[config.mk]
export PLATFORM = asap7
export DESIGN_NAME = mem_port_arbiter_flat
export DESIGN_NICKNAME = d
export VERILOG_FILES = /design/src/rtl/mem_port_arbiter_pkg.sv /design/src/rtl/mem_port_arbiter_if.sv /design/src/rtl/mem_port_arbiter_starve.sv /design/src/rtl/mem_port_arbiter.sv /design/src/flat_wrapper.sv
export SDC_FILE = /design/constraint.sdc
export NUM_CORES = 1
export LEC_CHECK = 0
export BUFFER_PORTS_ARGS = -buffer_cell BUFx2_ASAP7_75t_R
export CAP_MARGIN = 25
export CORE_MARGIN = 1.2
export CORE_UTILIZATION = 52
export CORNER = TC
export DETAILED_ROUTE_END_ITERATION = 10
export GPL_TIMING_DRIVEN = 1
export PLACE_DENSITY = 0.85
export SETUP_SLACK_MARGIN = 30.0
export SLEW_MARGIN = 20
export SYNTH_ARGS = -nofsm -noshare
export SYNTH_HDL_FRONTEND = slang
export SYNTH_SLANG_ARGS = --single-unit
[constraint.sdc]
# times in ps, capacitances in fF
create_clock -name CLK -period 325 [get_ports CLK]
set_input_delay 48.75 -clock CLK [delete_from_list [all_inputs] [get_ports CLK]]
set_output_delay 48.75 -clock CLK [all_outputs]
set_load 2 [all_outputs]
[src/rtl/mem_port_arbiter_pkg.sv]
// Shared arbiter package: FSM state encoding and default bus widths,
// reused by the cache controllers and the memory models.
package mem_port_arbiter_pkg;

   localparam int DEF_ADDR_W     = 28;
   localparam int DEF_BLOCK_W    = 128;
   localparam int DEF_STARVE_MAX = 4;
   localparam int STARVE_W       = 3;

   typedef enum logic [2:0] {
      ARB_IDLE   = 3'd0,
      ARB_GNT_I  = 3'd1,
      ARB_GNT_D  = 3'd2,
      ARB_DONE_I = 3'd3,
      ARB_DONE_D = 3'd4
   } arb_state_e;

   function automatic logic arb_is_grant(arb_state_e s);
      return (s == ARB_GNT_I) || (s == ARB_GNT_D);
   endfunction

endpackage

[src/rtl/mem_port_arbiter_if.sv]
// Bundle of I-cache, D-cache and main-memory signals around the arbiter.
// slave: the arbiter itself; master: the caches plus memory around it.
interface mem_port_arbiter_if
   import mem_port_arbiter_pkg::*;
#(
   parameter int ADDR_W  = DEF_ADDR_W,
   parameter int BLOCK_W = DEF_BLOCK_W
);

   logic               I_READ;
   logic [ADDR_W-1:0]  I_ADDR;
   logic [BLOCK_W-1:0] I_READDATA;
   logic               I_BUSYWAIT;

   logic               D_READ;
   logic               D_WRITE;
   logic [ADDR_W-1:0]  D_ADDR;
   logic [BLOCK_W-1:0] D_WRITEDATA;
   logic [BLOCK_W-1:0] D_READDATA;
   logic               D_BUSYWAIT;

   logic               MEM_READ;
   logic               MEM_WRITE;
   logic [ADDR_W-1:0]  MEM_ADDR;
   logic [BLOCK_W-1:0] MEM_WRITEDATA;
   logic [BLOCK_W-1:0] MEM_READDATA;
   logic               MEM_BUSYWAIT;

   modport slave (
      input  I_READ, I_ADDR,
      output I_READDATA, I_BUSYWAIT,
      input  D_READ, D_WRITE, D_ADDR, D_WRITEDATA,
      output D_READDATA, D_BUSYWAIT,
      output MEM_READ, MEM_WRITE, MEM_ADDR, MEM_WRITEDATA,
      input  MEM_READDATA, MEM_BUSYWAIT
   );

   modport master (
      output I_READ, I_ADDR,
      input  I_READDATA, I_BUSYWAIT,
      output D_READ, D_WRITE, D_ADDR, D_WRITEDATA,
      input  D_READDATA, D_BUSYWAIT,
      input  MEM_READ, MEM_WRITE, MEM_ADDR, MEM_WRITEDATA,
      output MEM_READDATA, MEM_BUSYWAIT
   );

endinterface

[src/rtl/mem_port_arbiter_starve.sv]
// Saturating starvation counter: clr wins over inc, holds at MAX.
// Ports: clk, rst_n, inc, clr in; cnt (count) and sat (cnt == MAX) out.
module arb_starve_counter #(
   parameter int MAX = 4,
   parameter int W   = 3
) (
   input  logic         clk,
   input  logic         rst_n,
   input  logic         inc,
   input  logic         clr,
   output logic [W-1:0] cnt,
   output logic         sat
);

   localparam logic [W-1:0] MAX_C = W'(MAX);

   logic [W-1:0] cnt_q;
   logic [W-1:0] cnt_d;

   assign cnt = cnt_q;
   assign sat = (cnt_q == MAX_C);

   always_comb begin
      cnt_d = cnt_q;
      if (clr) begin
         cnt_d = '0;
      end else if (inc && !sat) begin
         cnt_d = cnt_q + W'(1);
      end
   end

   always_ff @(posedge clk or negedge rst_n) begin
      if (!rst_n) begin
         cnt_q <= '0;
      end else begin
         cnt_q <= cnt_d;
      end
   end

endmodule

[src/rtl/mem_port_arbiter.sv]
// I/D cache to main-memory port arbiter, D priority with I starvation bound.
// Ports: CLK, RESET (async, active low), bus (slave view of the cache/mem bundle).
module mem_port_arbiter
   import mem_port_arbiter_pkg::*;
#(
   parameter int ADDR_W     = DEF_ADDR_W,
   parameter int BLOCK_W    = DEF_BLOCK_W,
   parameter int STARVE_MAX = DEF_STARVE_MAX
) (
   input  logic                CLK,
   input  logic                RESET,
   mem_port_arbiter_if.slave   bus
);

   arb_state_e         state_q;
   arb_state_e         state_d;

   logic               seen_busy_q;
   logic               seen_busy_d;
   logic               mem_read_q;
   logic               mem_read_d;
   logic               mem_write_q;
   logic               mem_write_d;
   logic [ADDR_W-1:0]  mem_addr_q;
   logic [ADDR_W-1:0]  mem_addr_d;
   logic [BLOCK_W-1:0] mem_wdata_q;
   logic [BLOCK_W-1:0] mem_wdata_d;
   logic [BLOCK_W-1:0] i_rdata_q;
   logic [BLOCK_W-1:0] i_rdata_d;
   logic [BLOCK_W-1:0] d_rdata_q;
   logic [BLOCK_W-1:0] d_rdata_d;

   logic               i_req;
   logic               d_req;
   logic               in_idle;
   logic               in_gnt;
   logic               done_mem;
   logic               gnt_i_ent;
   logic               gnt_d_ent;
   logic               starve_inc;
   logic               starve_clr;
   logic               starve_sat;
   logic [STARVE_W-1:0] starve_cnt;

   assign i_req    = bus.I_READ;
   assign d_req    = bus.D_READ | bus.D_WRITE;
   assign in_idle  = (state_q == ARB_IDLE);
   assign in_gnt   = arb_is_grant(state_q);
   // Memory must have been seen busy before its low level means "done".
   assign done_mem = seen_busy_q & ~bus.MEM_BUSYWAIT;

   assign gnt_i_ent = in_idle & (state_d == ARB_GNT_I);
   assign gnt_d_ent = in_idle & (state_d == ARB_GNT_D);

   // Only D grants that overtake a waiting I count toward starvation.
   assign starve_inc = gnt_d_ent & i_req;
   assign starve_clr = gnt_i_ent | (in_idle & ~i_req);

   arb_starve_counter #(
      .MAX (STARVE_MAX),
      .W   (STARVE_W)
   ) u_starve (
      .clk   (CLK),
      .rst_n (RESET),
      .inc   (starve_inc),
      .clr   (starve_clr),
      .cnt   (starve_cnt),
      .sat   (starve_sat)
   );

   always_ff @(posedge CLK or negedge RESET) begin
      if (!RESET) begin
         state_q <= ARB_IDLE;
      end else begin
         state_q <= state_d;
      end
   end

   always_comb begin
      state_d = state_q;
      unique case (state_q)
         ARB_IDLE: begin
            if (i_req && starve_sat) begin
               state_d = ARB_GNT_I;
            end else if (d_req) begin
               state_d = ARB_GNT_D;
            end else if (i_req) begin
               state_d = ARB_GNT_I;
            end
         end
         ARB_GNT_I: begin
            if (done_mem) state_d = ARB_DONE_I;
         end
         ARB_GNT_D: begin
            if (done_mem) state_d = ARB_DONE_D;
         end
         ARB_DONE_I: state_d = ARB_IDLE;
         ARB_DONE_D: state_d = ARB_IDLE;
         default:    state_d = ARB_IDLE;
      endcase
   end

   always_comb begin
      bus.I_BUSYWAIT = i_req & (state_q != ARB_DONE_I);
      bus.D_BUSYWAIT = d_req & (state_q != ARB_DONE_D);

      seen_busy_d = seen_busy_q;
      mem_read_d  = mem_read_q;
      mem_write_d = mem_write_q;
      mem_addr_d  = mem_addr_q;
      mem_wdata_d = mem_wdata_q;
      i_rdata_d   = i_rdata_q;
      d_rdata_d   = d_rdata_q;

      unique case (1'b1)
         gnt_i_ent: begin
            mem_read_d  = 1'b1;
            mem_write_d = 1'b0;
            mem_addr_d  = bus.I_ADDR;
            seen_busy_d = 1'b0;
         end
         gnt_d_ent: begin
            mem_read_d  = bus.D_READ;
            mem_write_d = bus.D_WRITE;
            mem_addr_d  = bus.D_ADDR;
            mem_wdata_d = bus.D_WRITEDATA;
            seen_busy_d = 1'b0;
         end
         (in_gnt && done_mem): begin
            mem_read_d  = 1'b0;
            mem_write_d = 1'b0;
            seen_busy_d = 1'b0;
            if (state_q == ARB_GNT_I) begin
               i_rdata_d = bus.MEM_READDATA;
            end else if (!mem_write_q) begin
               d_rdata_d = bus.MEM_READDATA;
            end
         end
         (in_gnt && !done_mem): begin
            seen_busy_d = seen_busy_q | bus.MEM_BUSYWAIT;
         end
         default: begin
         end
      endcase
   end

   always_ff @(posedge CLK or negedge RESET) begin
      if (!RESET) begin
         seen_busy_q <= 1'b0;
         mem_read_q  <= 1'b0;
         mem_write_q <= 1'b0;
         mem_addr_q  <= '0;
         mem_wdata_q <= '0;
         i_rdata_q   <= '0;
         d_rdata_q   <= '0;
      end else begin
         seen_busy_q <= seen_busy_d;
         mem_read_q  <= mem_read_d;
         mem_write_q <= mem_write_d;
         mem_addr_q  <= mem_addr_d;
         mem_wdata_q <= mem_wdata_d;
         i_rdata_q   <= i_rdata_d;
         d_rdata_q   <= d_rdata_d;
      end
   end

   assign bus.MEM_READ      = mem_read_q;
   assign bus.MEM_WRITE     = mem_write_q;
   assign bus.MEM_ADDR      = mem_addr_q;
   assign bus.MEM_WRITEDATA = mem_wdata_q;
   assign bus.I_READDATA    = i_rdata_q;
   assign bus.D_READDATA    = d_rdata_q;

endmodule

[src/flat_wrapper.sv]
// flat-port wrapper written by rule: the top's interface ports become plain ports
module mem_port_arbiter_flat import mem_port_arbiter_pkg::*;
#(
   parameter int ADDR_W     = DEF_ADDR_W,
   parameter int BLOCK_W    = DEF_BLOCK_W,
   parameter int STARVE_MAX = DEF_STARVE_MAX
)
  (CLK, RESET, bus_I_READ, bus_I_ADDR, bus_I_READDATA, bus_I_BUSYWAIT, bus_D_READ, bus_D_WRITE, bus_D_ADDR, bus_D_WRITEDATA, bus_D_READDATA, bus_D_BUSYWAIT, bus_MEM_READ, bus_MEM_WRITE, bus_MEM_ADDR, bus_MEM_WRITEDATA, bus_MEM_READDATA, bus_MEM_BUSYWAIT);
  mem_port_arbiter_if #(.ADDR_W(ADDR_W), .BLOCK_W(BLOCK_W)) bus_i ();
  input  logic CLK;
  input  logic RESET;
  input wire logic [$bits(bus_i.I_READ)-1:0] bus_I_READ;
  input wire logic [$bits(bus_i.I_ADDR)-1:0] bus_I_ADDR;
  output wire logic [$bits(bus_i.I_READDATA)-1:0] bus_I_READDATA;
  output wire logic [$bits(bus_i.I_BUSYWAIT)-1:0] bus_I_BUSYWAIT;
  input wire logic [$bits(bus_i.D_READ)-1:0] bus_D_READ;
  input wire logic [$bits(bus_i.D_WRITE)-1:0] bus_D_WRITE;
  input wire logic [$bits(bus_i.D_ADDR)-1:0] bus_D_ADDR;
  input wire logic [$bits(bus_i.D_WRITEDATA)-1:0] bus_D_WRITEDATA;
  output wire logic [$bits(bus_i.D_READDATA)-1:0] bus_D_READDATA;
  output wire logic [$bits(bus_i.D_BUSYWAIT)-1:0] bus_D_BUSYWAIT;
  output wire logic [$bits(bus_i.MEM_READ)-1:0] bus_MEM_READ;
  output wire logic [$bits(bus_i.MEM_WRITE)-1:0] bus_MEM_WRITE;
  output wire logic [$bits(bus_i.MEM_ADDR)-1:0] bus_MEM_ADDR;
  output wire logic [$bits(bus_i.MEM_WRITEDATA)-1:0] bus_MEM_WRITEDATA;
  input wire logic [$bits(bus_i.MEM_READDATA)-1:0] bus_MEM_READDATA;
  input wire logic [$bits(bus_i.MEM_BUSYWAIT)-1:0] bus_MEM_BUSYWAIT;
  assign bus_i.I_READ = bus_I_READ;
  assign bus_i.I_ADDR = bus_I_ADDR;
  assign bus_I_READDATA = bus_i.I_READDATA;
  assign bus_I_BUSYWAIT = bus_i.I_BUSYWAIT;
  assign bus_i.D_READ = bus_D_READ;
  assign bus_i.D_WRITE = bus_D_WRITE;
  assign bus_i.D_ADDR = bus_D_ADDR;
  assign bus_i.D_WRITEDATA = bus_D_WRITEDATA;
  assign bus_D_READDATA = bus_i.D_READDATA;
  assign bus_D_BUSYWAIT = bus_i.D_BUSYWAIT;
  assign bus_MEM_READ = bus_i.MEM_READ;
  assign bus_MEM_WRITE = bus_i.MEM_WRITE;
  assign bus_MEM_ADDR = bus_i.MEM_ADDR;
  assign bus_MEM_WRITEDATA = bus_i.MEM_WRITEDATA;
  assign bus_i.MEM_READDATA = bus_MEM_READDATA;
  assign bus_i.MEM_BUSYWAIT = bus_MEM_BUSYWAIT;
  mem_port_arbiter #(.ADDR_W(ADDR_W), .BLOCK_W(BLOCK_W), .STARVE_MAX(STARVE_MAX)) u_core (.CLK(CLK), .RESET(RESET), .bus(bus_i));
endmodule
Word level (Yosys, flattened, before mapping)
Index checks and enable logic that the tools add are counted.
Word-level totals
  logic and storage cells: 60
  register bits: 421
  output and inout port bits: 416
  input port bits: 318
Cells by class
  mux-type cells: 12
  reduce and logical (&&, ||, !) cells: 17
  bitwise gates (word level): 14
  add/sub/neg operators: 1
  eq/ne operators: 7
Operators with widths (number)
  $pmux W28 S2: 1
  $mux W3: 7
  $pmux W3 S3: 1
  $reduce_bool A2 Y1: 4
  $and A1 B1 Y1: 7
  $eq A3 B1 Y1 const B: 2
  $eq A3 B2 Y1 const B: 2
  $logic_and A1 B1 Y1: 4
  $not A1 Y1: 4
  $pmux W1 S2: 2
  $add A3 B1 Y3 const B: 1
  $eq A3 B3 Y1 const B: 1
  $logic_not A3 Y1: 1
  $ne A3 B2 Y1 const B: 1
  $ne A3 B3 Y1 const B: 1
  $or A1 B1 Y1: 3
  $pmux W1 S3: 1
  $reduce_and A3 Y1: 1
  $reduce_bool A3 Y1: 1
  $reduce_or A3 Y1: 1
  $logic_not A1 Y1: 2
  $reduce_and A2 Y1: 1
  $reduce_or A2 Y1: 1
  $logic_or A1 B1 Y1: 1

Logic depth before layout (Yosys ltp)
Gate-level depths: netlist of the first run.
  depth in word-level cells: 10
  mapped depth: 9
  gate-level depth less buffers: 5

By module
From an unflattened synthesis of the first run, not the netlist that was laid out.
Second synthesis, totals
  cells, all modules: 1855
  area, all modules: 273.273 µm²
By module, submodules not included
  mem_port_arbiter: sequential area each 158.455 µm², times used 1, area each 270.634 µm², cells an instance 1836
  arb_starve_counter: sequential area each 1.137 µm², times used 1, area each 2.639 µm², cells an instance 19

Worst setup path before layout of the first run
OpenSTA, ideal clock, no wires.
  path kind: flip-flop to flip-flop
  start point: reg u_core.state_q[2]
  end point: reg u_core.mem_wdata_q[119] (netlist: u_core.bus.MEM_WRITEDATA[119])
  cell stages (with the launch flop): 9
  path buffers: 4
  data required time: 305.7 ps
  data arrival time: 252.8 ps
  library setup time: 19.3 ps
  clock period less this slack: 272.1 ps
  setup slack: 52.9 ps
  cell sequence: DFFASRHQNx1 > BUFx4f > AND3x1 > BUFx6f > OA21x2 > BUFx3 > BUFx3 > AND3x1 > AO21x1
On the way
  cells in the longest elaborated chain, start to end: 6
  elaborated cells on any way between the ends: 11
  classes of those cells: eq/ne (3); mux (6); bitwise (1); reduce/logical (1)
RTL lines
  from (decl): RTL line mem_port_arbiter.sv:15  | arb_state_e state_q;
  from (signal assigned): RTL line mem_port_arbiter.sv:75  | state_q <= state_d;
  $mux W3: RTL line mem_port_arbiter.sv:87  | end else if (i_req) begin
  $mux W3: RTL line mem_port_arbiter.sv:85  | end else if (d_req) begin
  $mux W3: RTL line mem_port_arbiter.sv:83  | if (i_req && starve_sat) begin
  $pmux W3 S3: RTL line mem_port_arbiter.sv:81  | unique case (state_q)
  $eq A3 B2 Y1: RTL line mem_port_arbiter.sv:53  | assign gnt_d_ent = in_idle & (state_d == ARB_GNT_D);
  $and A1 B1 Y1 (*): RTL line mem_port_arbiter.sv:53
  to (signal assigned): RTL line mem_port_arbiter.sv:161  | mem_wdata_q <= mem_wdata_d;
  to (decl): RTL line mem_port_arbiter.sv:26  | logic [BLOCK_W-1:0] mem_wdata_q;
Mark *: on every way between the ends. The rest lies on a longest branch, timed or not.
A chain may end at the register's enable or synchronous reset.

Final worst setup path of the first run
  start point: reg u_core.state_q[0]
  end point: reg u_core.mem_wdata_q[75] (netlist: u_core.bus.MEM_WRITEDATA[75])
The elaborated chain is that of the path after synthesis.

==> results_dict.tcl, run 1 <==
set metrics [dict create \
    status "finished clean" \
    rsz0062_at_grt "true" \
    wirelength_um 10600 \
    antenna_cells 0 \
    ys_types 30 \
    cts_sinks 421 \
    grt_pass1_vias 23100 \
    num_vias 26900 \
    skew_ps 11.8 \
    synthCells 1823 \
    die_h_um 25.0 \
    grt.overflow.total 0 \
    start_util 0.526 \
    synthArstFlopShare 1.00 \
    grt_max_degree 101 \
    crit_cells 8 \
    post-route-period-util 0.994 \
    path_buf_inv 4 \
    grt_usage 0.174 \
    tightest_slew_ps 149 \
    cts.path.max_buffers 3 \
    final.setup.tns_ps 0 \
    ir_worst_vdd_uv 10500 \
    drcViolationCount 0 \
    p_leak_nw 316 \
    grt_pass1_wl_um 13600 \
    timing.critical_path.mode_cell "BUFx6f" \
    avgViaCountPerCell 7.47 \
    dr.pass1.iters 4 \
    hold_violations 0 \
    required_ps 396 \
    syn2layout_area_growth_pct 49.0 \
    r2r-start "u_core.state_q[0]" \
    synth_area_leaders "DFFASRHQNx1 (60%), AO21x1 (13%), AND2x2 (8.5%)" \
    path_clk_slew_ps 23 \
    p_per_area_nw_per_um2 19800 \
    yosysSeqAreaShare 0.601 \
    wl_per_cell_um 2.96 \
    num-fill-cells 1452 \
    min_period_ps 323 \
    worstSetupStartpoint "u_core.state_q[0]" \
    slew_viol_final 0 \
    design.core.area_um2 505 \
    clk_latency_ps 96 \
    critical_path.cell_chain "BUFx3 > BUFx6f > AND3x4 > OA21x2 > BUFx6f > BUFx24 > AND3x1 > AO21x1" \
    dp_hpwl_um 5870 \
    cts_tree "done" \
    worst_setup_path_end_kind "flop" \
    r2r_cells 8 \
    synth_area_per_cell_um2 0.146 \
    die_area_um2 624 \
    ff2ff_setup_slack_ps 2 \
    antenna_left 0 \
    cts_buffers 22 \
    num_rows 83 \
    cap_violations 0 \
    yosysTopAreaCellShare 0.601 \
    start_kind "flop" \
    die_w_um 25.0 \
    critical_path.slowest_cell "DFFASRHQNx1" \
    min_path_type "in -> reg" \
    yosys_most_used_dff "DFFASRHQNx1" \
    cts_htree_levels 1 \
    syn-cell-area_um2 265 \
    yosys.area.top_type "DFFASRHQNx1" \
    fin_nets 3738 \
    seq_area_um2 160 \
    yosysWarnings 1 \
    r2r-end "u_core.bus.MEM_WRITEDATA[75]" \
    final_util 0.784 \
    max_stage_delay_ps 65 \
    synth_seq_cells 421 \
    path_class "reg -> reg" \
    timing.fmax_ghz 3.09 \
    cpLargestDelayFamily "buffers and inverters" \
    port_buffers 733 \
    cp.arrival_ps 394 \
    root_buffer "BUFx8" \
    endpoint "u_core.bus.MEM_WRITEDATA[75]" \
    drive_gt1_frac 0.463 \
    setup_viol_count_final 0 \
    path_max_fanout 7 \
    pin_count 734 \
    gp_congestion 0.604 \
    multiInputGateArea_um2 80.4 \
    drt-initial-drc-count 1029 \
    relSlewSlack 0.533 \
]
metal layers:
layer | up-vias | track usage | wire [um]
M3 | 4413 | 0.355 | 5050
M6 | 2 | 0.00110 | 7
M1 | 8395 | - | -
M2 | 13400 | 0.358 | 2460
M5 | 8 | 0.0569 | 666
M4 | 641 | 0.0918 | 2470
M7 | - | 0.000361 | 3
repair_timing:
item | CTS | global route
endpoints found under the setup margin | 153 | 299
pin swaps | 0 | 118
setup buffers | 7 | 26
gates cloned | 2 | 43
hold buffers | 401 | 9
endpoints found under the hold margin | 478 | 9
state kept, by name, summed over array words and instances, names as in the netlist:
signal / count
u_core.bus.MEM_WRITE: 1
u_core.bus.MEM_ADDR: 28
u_core.bus.D_READDATA: 128
u_core.state_q: 3
u_core.bus.MEM_WRITEDATA: 128
u_core.bus.MEM_READ: 1
u_core.u_starve.cnt: 3
u_core.seen_busy_q: 1
u_core.bus.I_READDATA: 128
worst min-delay path: stages:
cell and delay [ps]:
BUFx2 16, BUFx2 17, AND3x1 14, AO21x1 18
logic make-up after synthesis:
kind of cell	share of synthesized area
flops	0.601
buf+inv	0.106
simple gates	0.136
compound gates	0.155
other cells	0.000165
xor+xnor	0.000604
area by class of cell:
cell class | count | area share
inverter | 421 | 0.0466
clock inverter | 2 | 0.000479
sequential | 421 | 0.404
timing repair buffer | 1263 | 0.265
clock buffer | 35 | 0.0223
tap | 166 | 0.0122
multi-input combinational | 870 | 0.203
tie | 421 | 0.0466
metrics by stage:
step / worst slack (ps) / power [W] / hold WS, ps / area (um2) / instances
2_1_floorplan: 52.9 / 0.00485 / 27.6 / 284 / 2243
5_1_grt: 3.72 / 0.00796 / 0.0404 / 395 / 3599
3_3_place_gp: 28.2 / 0.00592 / 67.1 / 338 / 3074
3_5_place_dp: 24.4 / 0.00597 / 68.2 / 338 / 3074
6_report: 1.79 / 0.00785 / 4.67 / 395 / 3599
4_1_cts: 18.9 / 0.00717 / 0.0754 / 378 / 3521
Yosys cell counts, types with 3 or more instances:
cell / instances
OR4x1: 3
AO21x2: 10
INVx1: 421
AO21x1: 403
BUFx3: 17
BUFx2: 82
AND2x2: 258
OR3x1: 4
DFFASRHQNx1: 421
AND3x1: 130
BUFx4f: 3
AO32x1: 30
AOI21x1: 3
BUFx6f: 10
NAND2x1: 4
OA21x2: 5
layout by cell type, fill, tap and decap left out, drive strengths merged, types with 5 or more instances in the layout:
cell,instances
AND2,262
AND3,130
AO21,413
AO32,30
BUF,1298
DFFASRHQN,421
INV,423
NAND2,6
OA21,5
TIEHI,421
report_power, final:
part	leakage (nW)	internal (W)	switching, W	total (W)
combinational	232	0.00189	0.00214	0.00403
sequential	70.0	0.00245	0.000265	0.00272
clock	13.7	0.000566	0.000537	0.00110
worst min-delay path by stage:
| stage | start | to | slack (ps) | cells after the start |
|---|---|---|---|---|
| 5_1_grt | bus_D_WRITEDATA[63] | u_core.bus.MEM_WRITEDATA[63] | 0.04 | 4 |
| 4_1_cts | bus_D_WRITEDATA[127] | u_core.bus.MEM_WRITEDATA[127] | 0.08 | 4 |
| 6_report | bus_D_WRITEDATA[0] | u_core.bus.MEM_WRITEDATA[0] | 5 | 4 |
| 3_3_place_gp | RESET | u_core.bus.D_READDATA[51] | 67 | 1 |
| 2_1_floorplan | RESET | u_core.bus.D_READDATA[0] | 28 | 0 |
| 3_5_place_dp | RESET | u_core.bus.D_READDATA[28] | 68 | 1 |
(Power assumes the default switching activity.)
==> run 2: changes to the inputs <==
==> constraint.sdc (replaced) <==
# times in ps, capacitances in fF
create_clock -name CLK -period 300 [get_ports CLK]
set_input_delay 45 -clock CLK [delete_from_list [all_inputs] [get_ports CLK]]
set_output_delay 45 -clock CLK [all_outputs]
set_load 2 [all_outputs]
==> run 2 against run 1 <==
The run now ends with setup timing unresolved; sequential power rose by 8.5%; global-route usage rose by 2.1 points; first-iteration DRC count shrank 1.2%; sequential cell count unchanged; non-clock buffer count is 94 higher; critical endpoint is now u_core.bus.I_READDATA[99]; via count up 3.2%; die area did not move.
==> results_dict.tcl, run 2 (synthesis results as in run 1) <==
set metrics [dict create \
    status "complete, but fails checks" \
    violations "setup timing" \
    cap_violations 0 \
    avgViaCountPerCell 7.51 \
    grt_pass1_vias 24300 \
    drcViolationCount 0 \
    totalPowerFinal_w 0.00836 \
    p_comb_frac 0.502 \
    worst_setup_path_end_kind "flop" \
    cts_htree_levels 1 \
    grt.overflow.total 0 \
    worst_slack_ps -14.8 \
    pin_count 734 \
    relSlewSlack 0.543 \
    num_vias 27700 \
    final_cell_mix "BUFx2 (1205), DFFASRHQNx1 (421), TIEHIx1 (421)" \
    p_leak_nw 351 \
    syn2layout_area_growth_pct 54.2 \
    tightest_slew_ps 146 \
    skew_ps 10.5 \
    grt_usage 0.195 \
    place_ws_ps 25.9 \
    drt-initial-drc-count 1017 \
    cts.path.max_buffers 3 \
    cts_sinks 421 \
    num_rows 83 \
    fin_nets 3832 \
    antenna_left 0 \
    grt_max_degree 67 \
    die_h_um 25.0 \
    dp_hpwl_um 6020 \
    wl_per_cell_um 3.02 \
    p_per_area_nw_per_um2 20400 \
    path_clk_slew_ps 24 \
    start_kind "flop" \
    p_int_w 0.00517 \
    wirelength_um 11200 \
    port_buffers 733 \
    root_buffer "BUFx8" \
    grt_pass1_wl_um 15100 \
    ir_worst_vdd_uv 12600 \
    start_util 0.526 \
    swShare 0.382 \
    post-route-period-util 1.05 \
    path_max_fanout 6 \
    min_period_ps 315 \
    fin_area_um2 409 \
    rsz0062_at_grt "true" \
    p_clk_frac 0.145 \
    final_common_cell "BUFx2" \
    die_area_um2 624 \
    slew_viol_final 0 \
    gp_congestion 0.605 \
    path_class "reg -> reg" \
    timing.fmax_ghz 3.18 \
    min_path_type "in -> reg" \
    hold_violations 0 \
    clk_latency_ps 96 \
    seqPwrFrac 0.353 \
    drive_gt1_frac 0.478 \
    cts_tree "done" \
    num-fill-cells 1348 \
    design.core.area_um2 505 \
    die_w_um 25.0 \
    cts_buffers 23 \
    placed_area_um2 340 \
    cp.arrival_ps 386 \
    dr.pass1.iters 4 \
    p_sw_w 0.00319 \
    required_ps 371 \
    setup_viol_count_final 150 \
    antenna_cells 0 \
]
## run 2: per-stage QoR
step / util / hold slack [ps] / TNS [ps] / cells
finish: 0.811 / 3.59 / -970 / 3694
global route: 0.811 / -0.452 / -2082 / 3694
CTS: 0.801 / 0.107 / -23.3 / 3662
detailed placement: 0.674 / 62.2 / 0 / 3097
global placement: 0.674 / 64.6 / 0 / 3097
floorplan: - / 23.8 / 0 / 2243
## run 2: final timing paths
| kind | start | end | slack (ps) | cells after the start |
|---|---|---|---|---|
| worst max-delay path | u_core.state_q[2] | u_core.bus.I_READDATA[99] | -15 | 10 |
| worst min-delay path | bus_MEM_READDATA[48] | u_core.bus.D_READDATA[48] | 4 | 4 |
| worst max register to register | u_core.state_q[2] | u_core.bus.I_READDATA[99] | -15 | 10 |
| worst min register to register | u_core.bus.I_READDATA[121] | u_core.bus.I_READDATA[121] | 69 | 2 |
| max in group asynchronous | RESET | u_core.bus.D_READDATA[126] | 217 | 4 |
| min in group asynchronous | RESET | u_core.bus.D_READDATA[106] | 16 | 4 |
## run 2: metal layers
layer / vias to the layer above / GRT usage / wire [um] / part of all wire
M1: 8583 / - / - / -
M7: - / 0 / 12 / 0.0011
M5: 16 / 0.0600 / 682 / 0.061
M4: 714 / 0.102 / 2550 / 0.23
M2: 13800 / 0.391 / 2540 / 0.23
M6: 8 / 0 / 6 / 0.00054
M3: 4606 / 0.410 / 5380 / 0.48
## run 2: power groups by stage
| stage | sequential, W | clock (W) | combinational, W |
|---|---|---|---|
| 5_1_grt | 0.00297 | 0.00124 | 0.00427 |
| 2_1_floorplan | 0.00289 | 0 | 0.00236 |
| 6_report | 0.00295 | 0.00121 | 0.00419 |
| 3_5_place_dp | 0.00293 | 0 | 0.00356 |
| 4_1_cts | 0.00289 | 0.00118 | 0.00384 |
| 3_3_place_gp | 0.00291 | 0 | 0.00351 |
## run 2: worst max-delay path, cell delays in order, from the launching register on
cell and delay [ps]:
DFFASRHQNx1 64, BUFx3 27, BUFx3 19, BUFx6f 17, AND4x2 39, BUFx6f 26, BUFx12f 21, BUFx6f 17
BUFx12f 18, AND2x4 19, AO21x1 16
## run 2: layout make-up
class                      instances  area (um2)  share of cell area
clock buffer                      34        8.70              0.0213
inverter                         421        18.5              0.0451
tap                              166        4.84              0.0118
clock inverter                     5       0.437             0.00107
sequential                       421         160               0.390
timing repair buffer            1357         114               0.278
tie                              421        18.4              0.0450
multi-input combinational        869        84.9               0.207
## run 2: repair_timing
item / in CTS / in global routing
setup buffers: 28 / 15
hold endpoints to repair: 486 / 6
hold buffers: 467 / 6
cloned: 31 / 11
pin swaps: 15 / 19
setup endpoints to repair: 290 / 414
==> run 3: changes to the inputs <==
--- a/config.mk
+++ b/config.mk
@@ -5,6 +5,7 @@
 export SDC_FILE = /design/constraint.sdc
 export NUM_CORES = 1
 export LEC_CHECK = 0
+export ABC_AREA = 1
 export BUFFER_PORTS_ARGS = -buffer_cell BUFx2_ASAP7_75t_R
 export CAP_MARGIN = 25
 export CORE_MARGIN = 1.2
@@ -12,7 +13,7 @@
 export CORNER = TC
 export DETAILED_ROUTE_END_ITERATION = 10
 export GPL_TIMING_DRIVEN = 1
-export PLACE_DENSITY = 0.85
+export PLACE_DENSITY = 0.84
 export SETUP_SLACK_MARGIN = 30.0
 export SLEW_MARGIN = 20
 export SYNTH_ARGS = -nofsm -noshare
==> run 3 against run 2 <==
The run now ends clean; count of clock-buffer cells in the layout shrank 1; area after synthesis increased by 2.9%; sequential power grew 20%; die area grew 2.6%; critical path depth decreased by 1; critical path type unchanged; highest routed layer unchanged.
==> results_dict.tcl, run 3 <==
set metrics [dict create \
    final.setup.tns_ps 0 \
    final_common_cell "BUFx2" \
    drive_gt1_frac 0.453 \
    use_m2 0.384 \
    root_buffer "BUFx8" \
    worst_slack_ps 2.34 \
    grt_pass1_vias 25100 \
    drt-initial-drc-count 861 \
    grt.overflow.total 0 \
    yosys.area.top_type "DFFASRHQNx1" \
    wirelength_um 12600 \
    hold_violations 0 \
    design.core.area_um2 518 \
    die_area_um2 641 \
    yosys_most_used_dff "DFFASRHQNx1" \
    yosysTopAreaCellShare 0.585 \
    port_buffers 733 \
    drcViolationCount 0 \
    m4_usage 0.0904 \
    busiest_layer "M3" \
    skew_ps 11.7 \
    final_cell_mix "BUFx2 (1339), DFFASRHQNx1 (421), TIEHIx1 (421)" \
    syn2layout_area_growth_pct 59.7 \
    antenna_left 0 \
    tightest_slew_ps 204 \
    synthCells 1882 \
    path_clk_slew_ps 21 \
    p_leak_nw 349 \
    synth_common_cells "DFFASRHQNx1 (421), INVx1 (420), AO21x1 (413)" \
    cts_htree_levels 1 \
    cap_violations 0 \
    gp_congestion 0.618 \
    die_w_um 25.3 \
    synth_seq_cells 421 \
    antenna_cells 0 \
    pin_count 734 \
    timing.fmax_ghz 3.36 \
    setup_viol_count_final 0 \
    ir_worst_vdd_uv 8190 \
    num_rows 84 \
    avgViaCountPerCell 7.69 \
    place_ws_ps 13.5 \
    cts_sinks 421 \
    required_ps 371 \
    drt-m2-wl_um 2850 \
    fin_area_um2 436 \
    status "finished clean" \
    clk_latency_ps 96 \
    slew_viol_final 0 \
    worst_setup_path_end_kind "flop" \
    p_per_area_nw_per_um2 23800 \
    syn-cell-area_um2 273 \
    synthArstFlopShare 1.00 \
    path_class "reg -> reg" \
    post-route-period-util 0.992 \
    cts_tree "done" \
    die_h_um 25.3 \
    relSlewSlack 0.362 \
    dr.pass1.iters 4 \
    min_period_ps 298 \
    start_util 0.527 \
    grt_usage 0.187 \
    wl_m3_um 6100 \
    synth_area_per_cell_um2 0.145 \
    whs_ps 1.84 \
    wl_m4_um 2780 \
    dp_hpwl_um 5860 \
    num_vias 30200 \
    grt_pass1_wl_um 15200 \
    yosysWarnings 1 \
    start_kind "flop" \
    wl_per_cell_um 3.21 \
    placed_area_um2 346 \
    cts.path.max_buffers 3 \
    rsz0062_at_grt "true" \
    min_path_type "in -> reg" \
    cp.arrival_ps 368 \
    cts_buffers 23 \
    grt_max_degree 62 \
    path_max_fanout 10 \
    grt_util_m3 0.391 \
    synth.most_common_cell "DFFASRHQNx1" \
    fin_nets 4056 \
    yosysSeqAreaShare 0.585 \
    synth_area_leaders "DFFASRHQNx1 (58%), AO21x1 (13%), NOR2x1 (8.5%)" \
    ys_types 26 \
]
==> run 3: changes by cell type in the layout (fill, tap and decap cells not counted), sizes merged, moves of 30 or more <==
cell / previous run / this run
AND2: 262 / 5
AO32: 30 / 0
BUF: 1391 / 1558
NAND2: 5 / 36
NOR2: 1 / 266
OAI21: 1 / 61
==> run 3: through the flow <==
stage,std cells,utilization,power [W]
finish,3922,0.841,0.0104
global route,3922,0.841,0.0105
CTS,3835,0.797,0.00919
detailed placement,3141,0.668,0.00760
global placement,3141,0.668,0.00753
floorplan,2302,-,0.00626
==> run 3: final cells by class <==
| class | instances | area (um2) |
|---|---|---|
| Multi-Input combinational cell | 923 | 90.4 |
| Clock buffer | 33 | 8.69 |
| Inverter | 423 | 18.6 |
| Fill cell | 1229 | 82.3 |
| Tie cell | 421 | 18.4 |
| Clock inverter | 8 | 0.962 |
| Timing Repair Buffer | 1525 | 134 |
| Tap cell | 168 | 4.90 |
| Sequential cell | 421 | 160 |
==> run 3: metal layers <==
metal / up-vias / share of wire
M6: 4 / 0.00071
M7: - / 0.00048
M4: 868 / 0.22
M5: 16 / 0.067
M1: 9028 / -
M2: 15000 / 0.23
M3: 5207 / 0.48
==> run 3: repair_timing <==
item                                    4_1_cts  5_1_grt
gates resized for setup                     120      217
gates cloned                                 28       41
endpoints found under the hold margin       478       10
endpoints found under the setup margin      279      397
setup buffers                                27       36
pin swaps                                     4       45
hold buffers                                598       10
==> run 3: kinds of logic after synthesis <==
logic type                Yosys count  share of synthesized area
buffers and inverters             537                      0.110
other                               1                   0.000160
xor gates and xnor gates            2                    0.00118
DFF                               421                      0.585
and+or+nand+nor                   442                      0.144
AOI/OAI and AO/OA                 479                      0.161
==> run 3: where the power goes <==
| group | switching, W | internal [W] | total (W) |
|---|---|---|---|
| Clock | 0.000630 | 0.000621 | 0.00125 |
| Sequential | 0.000660 | 0.00287 | 0.00353 |
| Combinational | 0.00290 | 0.00269 | 0.00559 |
==> run 3: path summary, 6_finish.rpt <==
check                                          from                      endpoint  slack [ps]  cells past startpoint
worst max-delay path              u_core.state_q[0]     u_core.bus.D_READDATA[88]           2                      9
worst min-delay path            bus_D_WRITEDATA[73]  u_core.bus.MEM_WRITEDATA[73]           2                      4
max in group asynchronous                     RESET      u_core.bus.D_READDATA[6]         188                      4
min in group asynchronous                     RESET  u_core.bus.MEM_WRITEDATA[15]          19                      4
worst min register to register   u_core.seen_busy_q            u_core.seen_busy_q          66                      1
worst max register to register    u_core.state_q[0]     u_core.bus.D_READDATA[88]           2                      9
==> run 3: critical path, cell delays in order, from the launching register on <==
cell and delay [ps]:
DFFASRHQNx1 67, BUFx3 29, AND3x4 29, AND3x4 25, BUFx12f 20, BUFx12f 19
BUFx3 23, BUFx6f 24, NOR2x1 12, AO21x1 19
